===== src/rtl/register_file_mp_if.sv =====
// rtl/register_file_mp_if.sv - read/write bus bundle for the multi-port register file
interface register_file_mp_if #(
    parameter int WORD_SIZE   = 32,
    parameter int ADDRES      = 5,
    parameter int READ_PORTS  = 2,
    parameter int WRITE_PORTS = 2
);
    logic [READ_PORTS*ADDRES-1:0]     addres_read;
    logic [READ_PORTS*WORD_SIZE-1:0]  data_read;
    logic [WRITE_PORTS-1:0]           signal_we;
    logic [WRITE_PORTS*ADDRES-1:0]    addres_write;
    logic [WRITE_PORTS*WORD_SIZE-1:0] data_write;
    logic                             ready;
    logic                             conflict;

    modport master (
        output addres_read, signal_we, addres_write, data_write,
        input  data_read, ready, conflict
    );

    modport slave (
        input  addres_read, signal_we, addres_write, data_write,
        output data_read, ready, conflict
    );
endinterface


===== src/rtl/register_file_mp.sv =====
// rtl/register_file_mp.sv - multi-port register file with clear sweep; optional REGISTER_FILE_MP_BYPASS_EN
module register_file_mp #(
    parameter int WORD_SIZE   = 32,
    parameter int DEPTH       = 32,
    parameter int ADDRES      = $clog2(DEPTH),
    parameter int READ_PORTS  = 2,
    parameter int WRITE_PORTS = 2,
    parameter int ZERO_REG    = 1
) (
    input  logic                clk,
    input  logic                rst,
    register_file_mp_if.slave   bus
);

    typedef enum logic {
        S_CLEAR = 1'b0,
        S_RUN   = 1'b1
    } state_t;

    localparam logic [ADDRES-1:0] CNT_LAST = ADDRES'(DEPTH - 1);

    logic [WORD_SIZE-1:0]           regs_q [DEPTH];
    state_t                         state_q;
    logic [ADDRES-1:0]              clear_cnt_q;
    logic                           ready_q;
    logic                           conflict_q;
    logic                           conflict_d;

    logic [ADDRES-1:0]              wr_addr [WRITE_PORTS];
    logic [WORD_SIZE-1:0]           wr_data [WRITE_PORTS];
    logic [ADDRES-1:0]              rd_addr [READ_PORTS];
    logic [WORD_SIZE-1:0]           rd_word [READ_PORTS];
    logic [READ_PORTS*WORD_SIZE-1:0] rd_flat;

    // An address is usable if it names a real register and is not the hardwired zero.
    function automatic logic addr_ok(input logic [ADDRES-1:0] a);
        addr_ok = (32'(a) < DEPTH) && !((ZERO_REG != 0) && (a == '0));
    endfunction

    // Split the packed bus fields into per-port views.
    always_comb begin
        for (int p = 0; p < WRITE_PORTS; p++) begin
            wr_addr[p] = bus.addres_write[p*ADDRES +: ADDRES];
            wr_data[p] = bus.data_write[p*WORD_SIZE +: WORD_SIZE];
        end
        for (int i = 0; i < READ_PORTS; i++) begin
            rd_addr[i] = bus.addres_read[i*ADDRES +: ADDRES];
        end
    end

    // Two or more effective writes to the same register in one cycle; dropped writes never collide.
    always_comb begin
        conflict_d = 1'b0;
        for (int p = 0; p < WRITE_PORTS; p++) begin
            for (int q = p + 1; q < WRITE_PORTS; q++) begin
                if (bus.signal_we[p] && bus.signal_we[q] &&
                    (wr_addr[p] == wr_addr[q]) && addr_ok(wr_addr[p])) begin
                    conflict_d = 1'b1;
                end
            end
        end
    end

    // Array update: sweep zeros while clearing, otherwise port writes with the highest port last so it wins.
    always_ff @(posedge clk) begin
        if (state_q == S_CLEAR) begin
            regs_q[clear_cnt_q] <= '0;
        end else begin
            for (int p = 0; p < WRITE_PORTS; p++) begin
                if (bus.signal_we[p] && addr_ok(wr_addr[p])) begin
                    regs_q[wr_addr[p]] <= wr_data[p];
                end
            end
        end
    end

    // Control FSM: clear sweep after reset, then run until the next reset.
    always_ff @(posedge clk or posedge rst) begin
        if (rst) begin
            state_q     <= S_CLEAR;
            clear_cnt_q <= '0;
            ready_q     <= 1'b0;
            conflict_q  <= 1'b0;
        end else begin
            case (state_q)
                S_CLEAR: begin
                    conflict_q <= 1'b0;
                    if (clear_cnt_q == CNT_LAST) begin
                        state_q <= S_RUN;
                        ready_q <= 1'b1;
                    end else begin
                        clear_cnt_q <= clear_cnt_q + 1'b1;
                    end
                end
                S_RUN: begin
                    conflict_q <= conflict_d;
                end
                default: begin
                    state_q     <= S_CLEAR;
                    clear_cnt_q <= '0;
                    ready_q     <= 1'b0;
                    conflict_q  <= 1'b0;
                end
            endcase
        end
    end

    // Combinational reads; zero while clearing, for register 0 (when hardwired) and out of range.
    always_comb begin
        for (int i = 0; i < READ_PORTS; i++) begin
            rd_word[i] = '0;
            if ((state_q == S_RUN) && addr_ok(rd_addr[i])) begin
                rd_word[i] = regs_q[rd_addr[i]];
`ifdef REGISTER_FILE_MP_BYPASS_EN
                for (int p = 0; p < WRITE_PORTS; p++) begin
                    if (bus.signal_we[p] && (wr_addr[p] == rd_addr[i])) begin
                        rd_word[i] = wr_data[p];
                    end
                end
`endif
            end
        end
    end

    // Repack read data onto the bus.
    always_comb begin
        rd_flat = '0;
        for (int i = 0; i < READ_PORTS; i++) begin
            rd_flat[i*WORD_SIZE +: WORD_SIZE] = rd_word[i];
        end
    end

    assign bus.data_read = rd_flat;
    assign bus.ready     = ready_q;
    assign bus.conflict  = conflict_q;

endmodule


===== src/flat_wrapper.sv =====
// flat-port wrapper written by rule: the top's interface ports become plain ports
module register_file_mp_flat 
#(
    parameter int WORD_SIZE   = 32,
    parameter int DEPTH       = 32,
    parameter int ADDRES      = $clog2(DEPTH),
    parameter int READ_PORTS  = 2,
    parameter int WRITE_PORTS = 2,
    parameter int ZERO_REG    = 1
)
  (clk, rst, bus_addres_read, bus_signal_we, bus_addres_write, bus_data_write, bus_data_read, bus_ready, bus_conflict);
  register_file_mp_if #(.WORD_SIZE(WORD_SIZE), .ADDRES(ADDRES), .READ_PORTS(READ_PORTS), .WRITE_PORTS(WRITE_PORTS)) bus_i ();
  input  logic clk;
  input  logic rst;
  input wire logic [$bits(bus_i.addres_read)-1:0] bus_addres_read;
  input wire logic [$bits(bus_i.signal_we)-1:0] bus_signal_we;
  input wire logic [$bits(bus_i.addres_write)-1:0] bus_addres_write;
  input wire logic [$bits(bus_i.data_write)-1:0] bus_data_write;
  output wire logic [$bits(bus_i.data_read)-1:0] bus_data_read;
  output wire logic [$bits(bus_i.ready)-1:0] bus_ready;
  output wire logic [$bits(bus_i.conflict)-1:0] bus_conflict;
  assign bus_i.addres_read = bus_addres_read;
  assign bus_i.signal_we = bus_signal_we;
  assign bus_i.addres_write = bus_addres_write;
  assign bus_i.data_write = bus_data_write;
  assign bus_data_read = bus_i.data_read;
  assign bus_ready = bus_i.ready;
  assign bus_conflict = bus_i.conflict;
  register_file_mp #(.WORD_SIZE(WORD_SIZE), .DEPTH(DEPTH), .ADDRES(ADDRES), .READ_PORTS(READ_PORTS), .WRITE_PORTS(WRITE_PORTS), .ZERO_REG(ZERO_REG)) u_core (.clk(clk), .rst(rst), .bus(bus_i));
endmodule

===== config.mk =====
export PLATFORM = asap7
export DESIGN_NAME = register_file_mp_flat
export DESIGN_NICKNAME = d
export VERILOG_FILES = /design/src/rtl/register_file_mp_if.sv /design/src/rtl/register_file_mp.sv /design/src/flat_wrapper.sv
export SDC_FILE = /design/constraint.sdc
export NUM_CORES = 2
export LEC_CHECK = 0
export BUFFER_PORTS_ARGS = -buffer_cell BUFx4_ASAP7_75t_R
export CAP_MARGIN = 10
export CORE_UTILIZATION = 40
export CORNER = BC
export CTS_BUF_LIST = BUFx16f_ASAP7_75t_R
export DETAILED_ROUTE_END_ITERATION = 8
export GPL_TIMING_DRIVEN = 0
export PLACE_DENSITY = 0.57
export SETUP_SLACK_MARGIN = 50.0
export SYNTH_ARGS = -nofsm -noshare
export SYNTH_HDL_FRONTEND = slang
export SYNTH_SLANG_ARGS = --single-unit
export TNS_END_PERCENT = 20

===== constraint.sdc =====
# times in ps, capacitances in fF
create_clock -name clk -period 290 [get_ports clk]
set_input_delay 14.5 -clock clk [delete_from_list [all_inputs] [get_ports clk]]
set_output_delay 14.5 -clock clk [all_outputs]
set_load 2 [all_outputs]

===== asap7_excerpts/config.mk =====
# Some lines of asap7/config.mk
# The design's config.mk overrides what is set with ?=.
export DONT_USE_CELLS          = *x1p*_ASAP7* *xp*_ASAP7*
export DONT_USE_CELLS          += SDF* ICG*
export MIN_ROUTING_LAYER       ?= M2
export MIN_CLK_ROUTING_LAYER   ?= M4
export MAX_ROUTING_LAYER       ?= M7

===== asap7_excerpts/tech.lef =====
# Some lines of asap7/lef/asap7_tech_1x_201209.lef
LAYER M1
  TYPE ROUTING ;
  DIRECTION VERTICAL ;
  PITCH 0.036 ;
  WIDTH 0.018 ;
END M1
LAYER M2
  TYPE ROUTING ;
  DIRECTION HORIZONTAL ;
  WIDTH 0.018 ;
  PITCH 0.045 0.036 ;
END M2
LAYER M3
  TYPE ROUTING ;
  DIRECTION VERTICAL ;
  PITCH 0.036 ;
  WIDTH 0.018 ;
END M3
LAYER M4
  TYPE ROUTING ;
  DIRECTION HORIZONTAL ;
  PITCH 0.048 ;
  WIDTH 0.024 ;
END M4
LAYER M5
  TYPE ROUTING ;
  DIRECTION VERTICAL ;
  PITCH 0.048 ;
  WIDTH 0.024 ;
END M5
LAYER M6
  TYPE ROUTING ;
  DIRECTION HORIZONTAL ;
  PITCH 0.064 ;
  WIDTH 0.032 ;
END M6
LAYER M7
  TYPE ROUTING ;
  DIRECTION VERTICAL ;
  PITCH 0.064 ;
  WIDTH 0.032 ;
  TYPE ROUTING ;
  DIRECTION VERTICAL ;
END M7
# Some lines of asap7/lef/asap7sc7p5t_28_R_1x_220121a.lef
SITE asap7sc7p5t
  CLASS CORE ;
  SIZE 0.054 BY 0.270 ;
END asap7sc7p5t

===== asap7_excerpts/setRC.tcl =====
# Some lines of asap7/setRC.tcl
# Resistance in kohm and capacitance in fF, per um of wire. Final timing uses extracted values instead.
set_layer_rc -layer M2 -resistance 4.62311E-02 -capacitance 1.84542E-01
set_layer_rc -layer M3 -resistance 3.63251E-02 -capacitance 1.53955E-01
set_layer_rc -layer M4 -resistance 2.03083E-02 -capacitance 1.89434E-01
set_layer_rc -layer M5 -resistance 1.93005E-02 -capacitance 1.71593E-01
set_layer_rc -layer M6 -resistance 1.18619E-02 -capacitance 1.76146E-01
set_layer_rc -layer M7 -resistance 1.25311E-02 -capacitance 1.47030E-01
set_wire_rc -signal -resistance 3.23151E-02 -capacitance 1.73323E-01
set_wire_rc -clock -resistance 5.13971E-02 -capacitance 1.44549E-01

===== asap7_excerpts/cells.lib =====
/* Parts of the Liberty data used for synthesis and timing (excerpt, values as in the source).
   Cells: for some kinds of gate, the type with the most instances after synthesis. It also covers
   part of the worst setup path after layout. Delay tables are given for some arcs of that path, cut
   to the rows and columns near its slews and loads. Where several tables fit an arc's edges, the
   slowest sets its delay; tables that set no delay on this path are left out. The other tables are
   samples, cut to their first index points. Units and nominal conditions, the same in each file,
   are given once. Everything else is left out. */
/* asap7/lib/NLDM/asap7sc7p5t_AO_RVT_FF_nldm_211120.lib.gz */
library (asap7sc7p5t_AO_RVT_FF_nldm_211120) {
  delay_model : table_lookup;
  capacitive_load_unit (1,ff);
  leakage_power_unit : "1pW";
  time_unit : "1ps";
  voltage_unit : "1V";
  nom_temperature : 0;
  nom_voltage : 0.77;
  operating_conditions (PVT_0P77V_0C) {
    process : 1;
    temperature : 0;
    voltage : 0.77;
  }
  lu_table_template (delay_template_7x7_x1) {
    variable_1 : input_net_transition;
    variable_2 : total_output_net_capacitance;
  }
  cell (AO21x1_ASAP7_75t_R) {
    area : 0.08748;
    leakage_power () {
      value : 82.0151;
    }
    pin (Y) {
      direction : output;
      function : "(A1 * A2) + (B)";
      max_capacitance : 46.08;
      timing () {
        related_pin : "A2";
        timing_sense : positive_unate;
        timing_type : combinational;
        cell_rise (delay_template_7x7_x1) {
          index_1 ("5, 10");
          index_2 ("1.44, 2.88");
          values ( \
            "14.6609, 18.7278", \
            "16.0403, 20.1113" \
          );
        }
      }
    }
    pin (A1) {
      direction : input;
      capacitance : 0.620008;
    }
    pin (A2) {
      direction : input;
      capacitance : 0.634173;
    }
    pin (B) {
      direction : input;
      capacitance : 0.634463;
    }
  }
}
/* asap7/lib/NLDM/asap7sc7p5t_INVBUF_RVT_FF_nldm_220122.lib.gz */
library (asap7sc7p5t_INVBUF_RVT_FF_nldm_211120) {
  lu_table_template (delay_template_7x7_x1) {
    variable_1 : input_net_transition;
    variable_2 : total_output_net_capacitance;
  }
  cell (BUFx4_ASAP7_75t_R) {
    area : 0.10206;
    pin (Y) {
      direction : output;
      function : "A";
      max_capacitance : 184.32;
      timing () {
        related_pin : "A";
        timing_sense : positive_unate;
        timing_type : combinational;
        cell_rise (delay_template_7x7_x1) {
          index_1 ("5, 10, 20");
          index_2 ("2.88, 5.76, 11.52");
          values ( \
            "17.9418, 20.6091, 25.1072", \
            "19.4929, 22.2241, 26.7628", \
            "22.6094, 25.2545, 29.7397" \
          );
        }
      }
    }
    pin (A) {
      direction : input;
      capacitance : 0.581966;
    }
  }
  cell (INVx2_ASAP7_75t_R) {
    area : 0.05832;
    pin (Y) {
      direction : output;
      function : "!A";
      max_capacitance : 92.16;
      timing () {
        related_pin : "A";
        timing_sense : negative_unate;
        timing_type : combinational;
        cell_fall (delay_template_7x7_x1) {
          index_1 ("40, 80, 160");
          index_2 ("5.76, 11.52, 23.04, 46.08");
          values ( \
            "18.3764, 26.9845, 40.8532, 67.3162", \
            "23.5895, 35.3561, 52.8341, 80.2448", \
            "30.0078, 45.5245, 69.041, 104.484" \
          );
        }
      }
    }
    pin (A) {
      direction : input;
      capacitance : 1.32045;
    }
  }
}
/* asap7/lib/NLDM/asap7sc7p5t_OA_RVT_FF_nldm_211120.lib.gz */
library (asap7sc7p5t_OA_RVT_FF_nldm_211120) {
  lu_table_template (delay_template_7x7_x1) {
    variable_1 : input_net_transition;
    variable_2 : total_output_net_capacitance;
  }
  cell (OA211x2_ASAP7_75t_R) {
    area : 0.11664;
    leakage_power () {
      value : 109.87;
    }
    pin (Y) {
      direction : output;
      function : "(A1 * B * C) + (A2 * B * C)";
      max_capacitance : 92.16;
    }
    pin (A1) {
      direction : input;
      capacitance : 0.541166;
    }
    pin (A2) {
      direction : input;
      capacitance : 0.570419;
    }
    pin (B) {
      direction : input;
      capacitance : 0.437017;
    }
    pin (C) {
      direction : input;
      capacitance : 0.447261;
    }
  }
  cell (OA33x2_ASAP7_75t_R) {
    area : 0.1458;
    pin (Y) {
      direction : output;
      function : "(A1 * B1) + (A1 * B2) + (A1 * B3) + (A2 * B1) + (A2 * B2) + (A2 * B3) + (A3 * B1) + (A3 * B2) + (A3 * B3)";
      max_capacitance : 92.16;
      timing () {
        related_pin : "A1";
        timing_sense : positive_unate;
        timing_type : combinational;
        when : "(!A2 * !A3 * B1 * !B2 * !B3)";
        cell_rise (delay_template_7x7_x1) {
          index_1 ("40, 80, 160");
          index_2 ("1.44, 2.88, 5.76");
          values ( \
            "26.4926, 29.2118, 33.7828", \
            "31.4593, 34.2899, 38.8627", \
            "37.8476, 40.8301, 45.6178" \
          );
        }
      }
    }
    pin (A1) {
      direction : input;
      capacitance : 0.578531;
    }
    pin (A2) {
      direction : input;
      capacitance : 0.549407;
    }
    pin (A3) {
      direction : input;
      capacitance : 0.613542;
    }
    pin (B1) {
      direction : input;
      capacitance : 0.612837;
    }
    pin (B2) {
      direction : input;
      capacitance : 0.593412;
    }
    pin (B3) {
      direction : input;
      capacitance : 0.648884;
    }
  }
}
/* asap7/lib/NLDM/asap7sc7p5t_SIMPLE_RVT_FF_nldm_211120.lib.gz */
library (asap7sc7p5t_SIMPLE_RVT_FF_nldm_250407) {
  lu_table_template (delay_template_7x7) {
    variable_1 : input_net_transition;
    variable_2 : total_output_net_capacitance;
  }
  power_lut_template (power_template_7x7) {
    variable_1 : input_transition_time;
    variable_2 : total_output_net_capacitance;
  }
  cell (AND3x2_ASAP7_75t_R) {
    area : 0.10206;
    pin (Y) {
      direction : output;
      function : "(A * B * C)";
      max_capacitance : 92.16;
      timing () {
        related_pin : "C";
        timing_sense : positive_unate;
        timing_type : combinational;
        cell_rise (delay_template_7x7) {
          index_1 ("20, 40");
          index_2 ("2.88, 5.76, 11.52");
          values ( \
            "25.763, 30.6164, 39.0352", \
            "27.8319, 32.7705, 41.267" \
          );
        }
      }
    }
    pin (A) {
      direction : input;
      capacitance : 0.654126;
    }
    pin (B) {
      direction : input;
      capacitance : 0.612335;
    }
    pin (C) {
      direction : input;
      capacitance : 0.645518;
    }
  }
  cell (NAND2x1_ASAP7_75t_R) {
    area : 0.08748;
    cell_leakage_power : 73.0228;
    leakage_power () {
      value : 73.0228;
    }
    pin (Y) {
      direction : output;
      function : "(!A) + (!B)";
      max_capacitance : 46.08;
      internal_power () {
        related_pin : "B";
        rise_power (power_template_7x7) {
          index_1 ("5, 10, 20");
          index_2 ("0.72, 1.44");
          values ( \
            "0.258992, 0.283162", \
            "0.236216, 0.257186", \
            "0.228164, 0.240709" \
          );
        }
      }
    }
    pin (A) {
      direction : input;
      capacitance : 1.07898;
    }
    pin (B) {
      direction : input;
      capacitance : 1.08055;
    }
  }
  cell (NAND2x2_ASAP7_75t_R) {
    area : 0.1458;
    pin (Y) {
      direction : output;
      function : "(!A) + (!B)";
      max_capacitance : 92.16;
      timing () {
        related_pin : "A";
        timing_sense : negative_unate;
        timing_type : combinational;
        cell_rise (delay_template_7x7) {
          index_1 ("40, 80");
          index_2 ("2.88, 5.76, 11.52");
          values ( \
            "19.5022, 24.8643, 33.517", \
            "26.5498, 33.5988, 44.9362" \
          );
        }
      }
    }
    pin (A) {
      direction : input;
      capacitance : 2.09909;
    }
    pin (B) {
      direction : input;
      capacitance : 2.22176;
    }
  }
}
/* asap7/lib/NLDM/asap7sc7p5t_SEQ_RVT_FF_nldm_220123.lib */
library (asap7sc7p5t_SEQ_RVT_FF_nldm_220123) {
  power_lut_template (passive_power_template_7x1) {
    variable_1 : input_transition_time;
  }
  cell (DFFHQNx1_ASAP7_75t_R) {
    area : 0.2916;
    leakage_power () {
      value : 150.698;
    }
    pin (QN) {
      direction : output;
      function : "IQN";
      max_capacitance : 46.08;
    }
    pin (CLK) {
      direction : input;
      capacitance : 0.52201;
      internal_power () {
        when : "(!D * !QN)";
        fall_power (passive_power_template_7x1) {
          index_1 ("5, 10");
          values ( \
            "0.729938, 0.724046" \
          );
        }
      }
    }
    pin (D) {
      direction : input;
      capacitance : 0.62135;
    }
    ff (IQN,IQNN) {
      clocked_on : "CLK";
      next_state : "!D";
    }
  }
}

### Word level (Yosys, flattened, before mapping)

Memories as Yosys holds them, arrays and structs flattened.
Index checks and enable logic that the tools add are counted.
Widths: inputs -> output; s select.

* multiplexer cells: 16
* add/subtract/negate cells: 1
* bitwise gates (word level): 2
* eq/ne operators: 2
* reduce and logical (&&, ||, !) cells: 18

Operators by type and width (number)
* $mux 32: 3
* $reduce_or 32->1: 1
* $logic_not 5->1: 4
* $mux 1: 11
* $logic_and 1x1->1: 7
* $add 5x1->5 const B: 1
* $eq 5x5->1: 1
* $eq 5x5->1 const B: 1
* $mux 5: 1
* $logic_not 1->1: 4
* $reduce_and 2->1: 2
* $not 1->1: 2
* $pmux 1 s2: 1

* RAM bits: 1024
* input bits: 88
* register bits after elaboration: 8
* memories: 1
* logic and storage cells: 44
* output and inout port bits: 66

Memory list
* u_core.regs_q: words 32, bits a word 32, rd ports 2, clocked after Yosys merged registers in 0, write ports 2, line register_file_mp.sv:22 `logic [WORD_SIZE-1:0] regs_q [DEPTH];`

### Longest topological paths before layout

* depth after elaboration: 8
* gate-level depth with buffers: 12
* gate-level depth less buffers: 6

### Worst setup path before layout

Ideal clock, no wire load.

* path kind: register to register
* start: reg u_core.state_q
* end: mem u_core.regs_q[19][10]
* setup slack: 19.6 ps
* data arrival time: 255.8 ps
* path buffers: 5
* cell stages (with the launch flop): 12
* data required time: 275.4 ps
* library setup time: 14.6 ps
* period minus slack after synthesis: 270.4 ps
* cells stage by stage: DFFASRHQNx1 -> BUFx3 -> INVx2 -> BUFx3 -> AND3x1 -> BUFx2 -> AND4x1 -> BUFx3 -> BUFx2 -> NAND2x1 -> OA211x2 -> AOI21x1

RTL lines
* start: declaration: line register_file_mp.sv:23 `state_t state_q;`
* start signal: assignment: line register_file_mp.sv:80 `state_q <= S_CLEAR;`
* start signal: assignment: line register_file_mp.sv:89 `state_q <= S_RUN;`
* start signal: assignment: line register_file_mp.sv:99 `state_q <= S_CLEAR;`
* end: declaration: line register_file_mp.sv:22

### Final worst setup path

* start: in bus_addres_read[2]
* end: out bus_data_read[23]

* longest elaborated chain between the ends: 4
* elaborated cells between the ends (all ways): 5
* those cells by class: mux (1); reduce/logical (3); memory (1)

Ends and longest elaborated chain
* start: declaration: line flat_wrapper.sv:15 `input wire logic [$bits(bus_i.addres_read)-1:0] bus_addres_read;`
* parallel branches: the longest is 3 deep, another holds $mem_v2 32x32
* $mux 32 (*): line register_file_mp.sv:112 `if ((state_q == S_RUN) && addr_ok(rd_addr[i])) begin`
* end: declaration: line flat_wrapper.sv:19 `output wire logic [$bits(bus_i.data_read)-1:0] bus_data_read;`

Mark *: on every way between the ends.

### Use of the excerpt's cells after synthesis

Instances and area
* NAND2x1: number 1625, area 142.155 µm²
* AO21x1: number 1220, area 106.726 µm²
* OA211x2: number 1071, area 124.921 µm²
* DFFHQNx1: number 1024, area 298.598 µm²
* OA33x2: number 40, area 5.832 µm²
* AND3x2: number 1, area 0.102 µm²
* INVx2: number 1, area 0.058 µm²
* types not in the excerpt (31): number 4672, area 406.418 µm²
* total: number 9654, area 1084.810 µm²

### Cell delays on the worst setup path of the routed design

With extracted wires. A load is pins plus wire; the timer also models wire resistance, so a delay can differ from the table's value at that load.

* path kind: input to output
* input arrival: 14.5 ps

Arcs
* BUFx2: pins A -> Y, transitions rise -> rise, wire delay to the input 0.0 ps, input slew 0.1 ps, load 14.76 fF, arc delay 25.3 ps, arrival at the output 39.9 ps
* INVx2: pins A -> Y, transitions rise -> fall, wire delay to the input 9.5 ps, input slew 58.4 ps, load 11.53 fF, arc delay 29.7 ps, arrival at the output 79.1 ps
* BUFx2: pins A -> Y, transitions fall -> fall, wire delay to the input 2.4 ps, input slew 42.6 ps, load 18.83 fF, arc delay 42.4 ps, arrival at the output 123.9 ps
* NAND2x2: pins A -> Y, transitions fall -> rise, wire delay to the input 7.8 ps, input slew 59.2 ps, load 10.06 fF, arc delay 35.1 ps, arrival at the output 166.8 ps
* BUFx2: pins A -> Y, transitions rise -> rise, wire delay to the input 0.4 ps, input slew 48.6 ps, load 16.60 fF, arc delay 33.7 ps, arrival at the output 200.9 ps
* OA33x2: pins A1 -> Y, transitions rise -> rise, wire delay to the input 16.7 ps, input slew 76.5 ps, load 0.69 fF, arc delay 29.5 ps, arrival at the output 247.1 ps
* AO21x1: pins A2 -> Y, transitions rise -> rise, wire delay to the input 0.0 ps, input slew 8.2 ps, load 2.84 fF, arc delay 19.2 ps, arrival at the output 266.4 ps
* AND3x2: pins C -> Y, transitions rise -> rise, wire delay to the input 0.8 ps, input slew 20.6 ps, load 3.77 fF, arc delay 26.8 ps, arrival at the output 293.9 ps
* BUFx4: pins A -> Y, transitions rise -> rise, wire delay to the input 1.7 ps, input slew 19.0 ps, load 2.21 fF, arc delay 21.6 ps, arrival at the output 317.2 ps

* data arrival time: 317.5 ps
* data required time: 275.5 ps
* setup slack: -42.0 ps

==> results.toml <==
[placement]
place_hpwl_um = 47600
io_buffers = 142
gp_congestion = 0.787

[synth]
syn_inst = 9654
yosysTopAreaCell = "DFFHQNx1"
ys_ff_latch = 1032
netlist_top_cells_area = "DFFHQNx1 (28%), NAND2x1 (13%), OA211x2 (12%), AO21x1 (9.8%), BUFx2 (6.4%)"
synth.distinct_cells = 38
ys_seq_area_share_pct = 27.8
synth-main-ff-cell = "DFFHQNx1"
synthArstFlopShare_pct = 0.775
synth_area_sq_um = 1080
synth.yosys.warnings = 1
postSynthAreaPerCell_sq_um = 0.112
yosysTopAreaCellShare_pct = 27.5

[timing]
rsz0062_at_grt = "true"
tightestPinTransition_ps = 129
setup_ws_ps = -42.0
slew_headroom_pct = 59.6
fin_tns_setup_ps = -4174
setup_violations = 572
maxSlewViolCount = 0
finClkSkew_ps = 11.3
holdWs_ps = 11.7
period_needed_ps = 332
fmax_mhz = 3010
finalHoldViolCount = 0
period_share_pct = 114

[die]
ios = 154
die_width_um = 54.1
chipHeight_um = 54.1
core_area_sq_um = 2700
placementRows = 192
start_util_pct = 40.2
die_area_sq_um = 2920

[clock_network]
clock-sinks = 1032
cts_max_level = 2
cts_buffers = 59
ctsRootBufferMaster = "BUFx16f"
cts.clk_slew.worst_paths_ps = 18
clock_path_buffers = 3
tritoncts = "done"
clock_latency_ps = 84

[pwr]
ir_drop_mv = 8.60
p_per_area_nw_per_um2 = 15100
p_total_mw = 18.2
p_leak_nw = 861

[worst_setup_path]
worst-path-max-fanout = 10
worst_path_max_delay_cell = "BUFx2"
crit_chain = "BUFx2 > INVx2 > BUFx2 > NAND2x2 > BUFx2 > OA33x2 > AO21x1 > AND3x2 > BUFx4"
required_ps = 276
start_kind = "input port"
endpoint_kind = "primary output"
cp_data_arrival_time_ps = 318
timing.critical_path.mode_cell = "BUFx2"
crit_type = "in2out"
critical_path.max_stage_delay_ps = 42

[grt]
grt_pass1_vias = 86100
grt_pass1_wl_um = 75300
grt_use_total_pct = 23.5
grt_overflow = 0
grt_max_degree = 26

[layout]
finalNetCount = 10400
final_common_cell = "NAND2x1"
fill_cells = 14300
final_cell_mix = "NAND2x1 (1573), AO21x1 (1210), OA211x2 (1071)"
area_growth_pct = 11.3
diodes = 0
drive_gt1_share_pct = 41.5

[outcome]
status = "finished with violations"
violations = "negative setup slack"

[routing]
drt_first_pass_iters = 8
vias_per_cell = 10.3
antenna_left = 0
drc = 0
routed_wl_um = 60900
drt-initial-drc-count = 3580
vias = 113000
wl_per_cell_um = 5.54

[job]
cap_viol_max_count = 0

[min_path]
min_path_type = "in2reg"
## cell type report
type	instances	area [sq um]	share of cell area, %
multi-input combinational	6935	682	56.5
sequential	1032	302	25.0
clock buffer	67	21.5	1.78
timing repair buffer	632	58.5	4.85
clock inverter	44	5.51	0.456
buffer	1082	94.1	7.79
tie	8	0.350	0.0290
tap	578	16.9	1.40
inverter	604	26.6	2.20
## path summary, 6_finish.rpt
kind                                       startpoint                    end  slack (ps)  cells after the start
worst max-delay path               bus_addres_read[2]      bus_data_read[23]         -42                      9
worst min-delay path               bus_data_write[23]  u_core.regs_q[27][23]          12                      6
worst max register to register         u_core.state_q   u_core.regs_q[3][14]         -18                     12
worst min register to register  u_core.regs_q[12][28]  u_core.regs_q[12][28]          37                      1
max in group asynchronous                         rst  u_core.clear_cnt_q[4]         237                     10
min in group asynchronous                         rst    u_core.bus.conflict          33                     10
## registers in the layout, summed over array words and instances, names as in the netlist
name / count
u_core.regs_q: 1024
u_core.clear_cnt_q: 5
u_core.bus.conflict: 1
u_core.bus.ready: 1
u_core.state_q: 1
## layer usage
metal	wire, um	share of wire (%)	vias to the layer above	global-route usage [%]
M7	99	0.16	-	0.213
M1	-	-	34700	-
M5	4810	7.9	280	10.3
M4	10900	18	2833	13.2
M3	27100	44	14000	45.9
M2	17400	29	60800	45.9
M6	522	0.86	40	0.842
## worst max-delay path, delay by kind of cell
kind	cells	cell delay [ps]
AO/OA/AOI/OAI	2	49
buffers and inverters	5	153
AND/OR/NAND/NOR	2	62
## Yosys cell counts (all sizes together), types with 20 or more instances
cell type,number
OAI21,216
DFFHQN,1024
OAI22,33
BUF,1082
OR2,95
AO221,34
AND2,481
OA21,616
NAND2,1625
AND3,431
AND4,20
AO32,36
OA211,1071
INV,604
OR3,406
AOI21,364
NOR2,184
AO21,1226
OA33,40
## metrics by stage
stage	util [%]	instances	worst slack, ps	cell area (sq um)
after floorplan	-	9661	42.4	1090
after global placement	41.5	10400	-81.5	1120
after detailed placement	41.5	10400	-81.5	1120
after CTS	43.7	10800	-36.7	1180
after global routing	44.8	11000	-37.9	1210
final	44.8	11000	-42.0	1210
## repair_timing
action / CTS / global route
resized for setup: 297 / 390
setup endpoints to repair: 1088 / 1086
hold buffers: 209 / 0
hold endpoints to repair: 888 / 0
cloned: 3 / 10
pin swaps: 94 / 215
setup buffers: 65 / 203
## logic make-up (layout without fill, tap and decap cells)
logic type	count (synthesis)	after routing	share of synthesized area, %
other	1	8	0.00403
AND/OR/NAND/NOR	3273	3273	26.5
buffers and inverters	1686	2429	9.99
AO/OA/AOI/OAI	3655	3655	35.6
flip-flops	1032	1032	27.8
XOR/XNOR	7	7	0.103
## power breakdown
part           total, mW  internal (mW)  leakage [nW]  switching [mW]
clock               4.58           2.22          25.0            2.35
combinational       5.87           2.91           670            2.96
sequential          7.80           6.72           167            1.07
total               18.2           11.9           861            6.39
(Power assumes the default switching activity.)
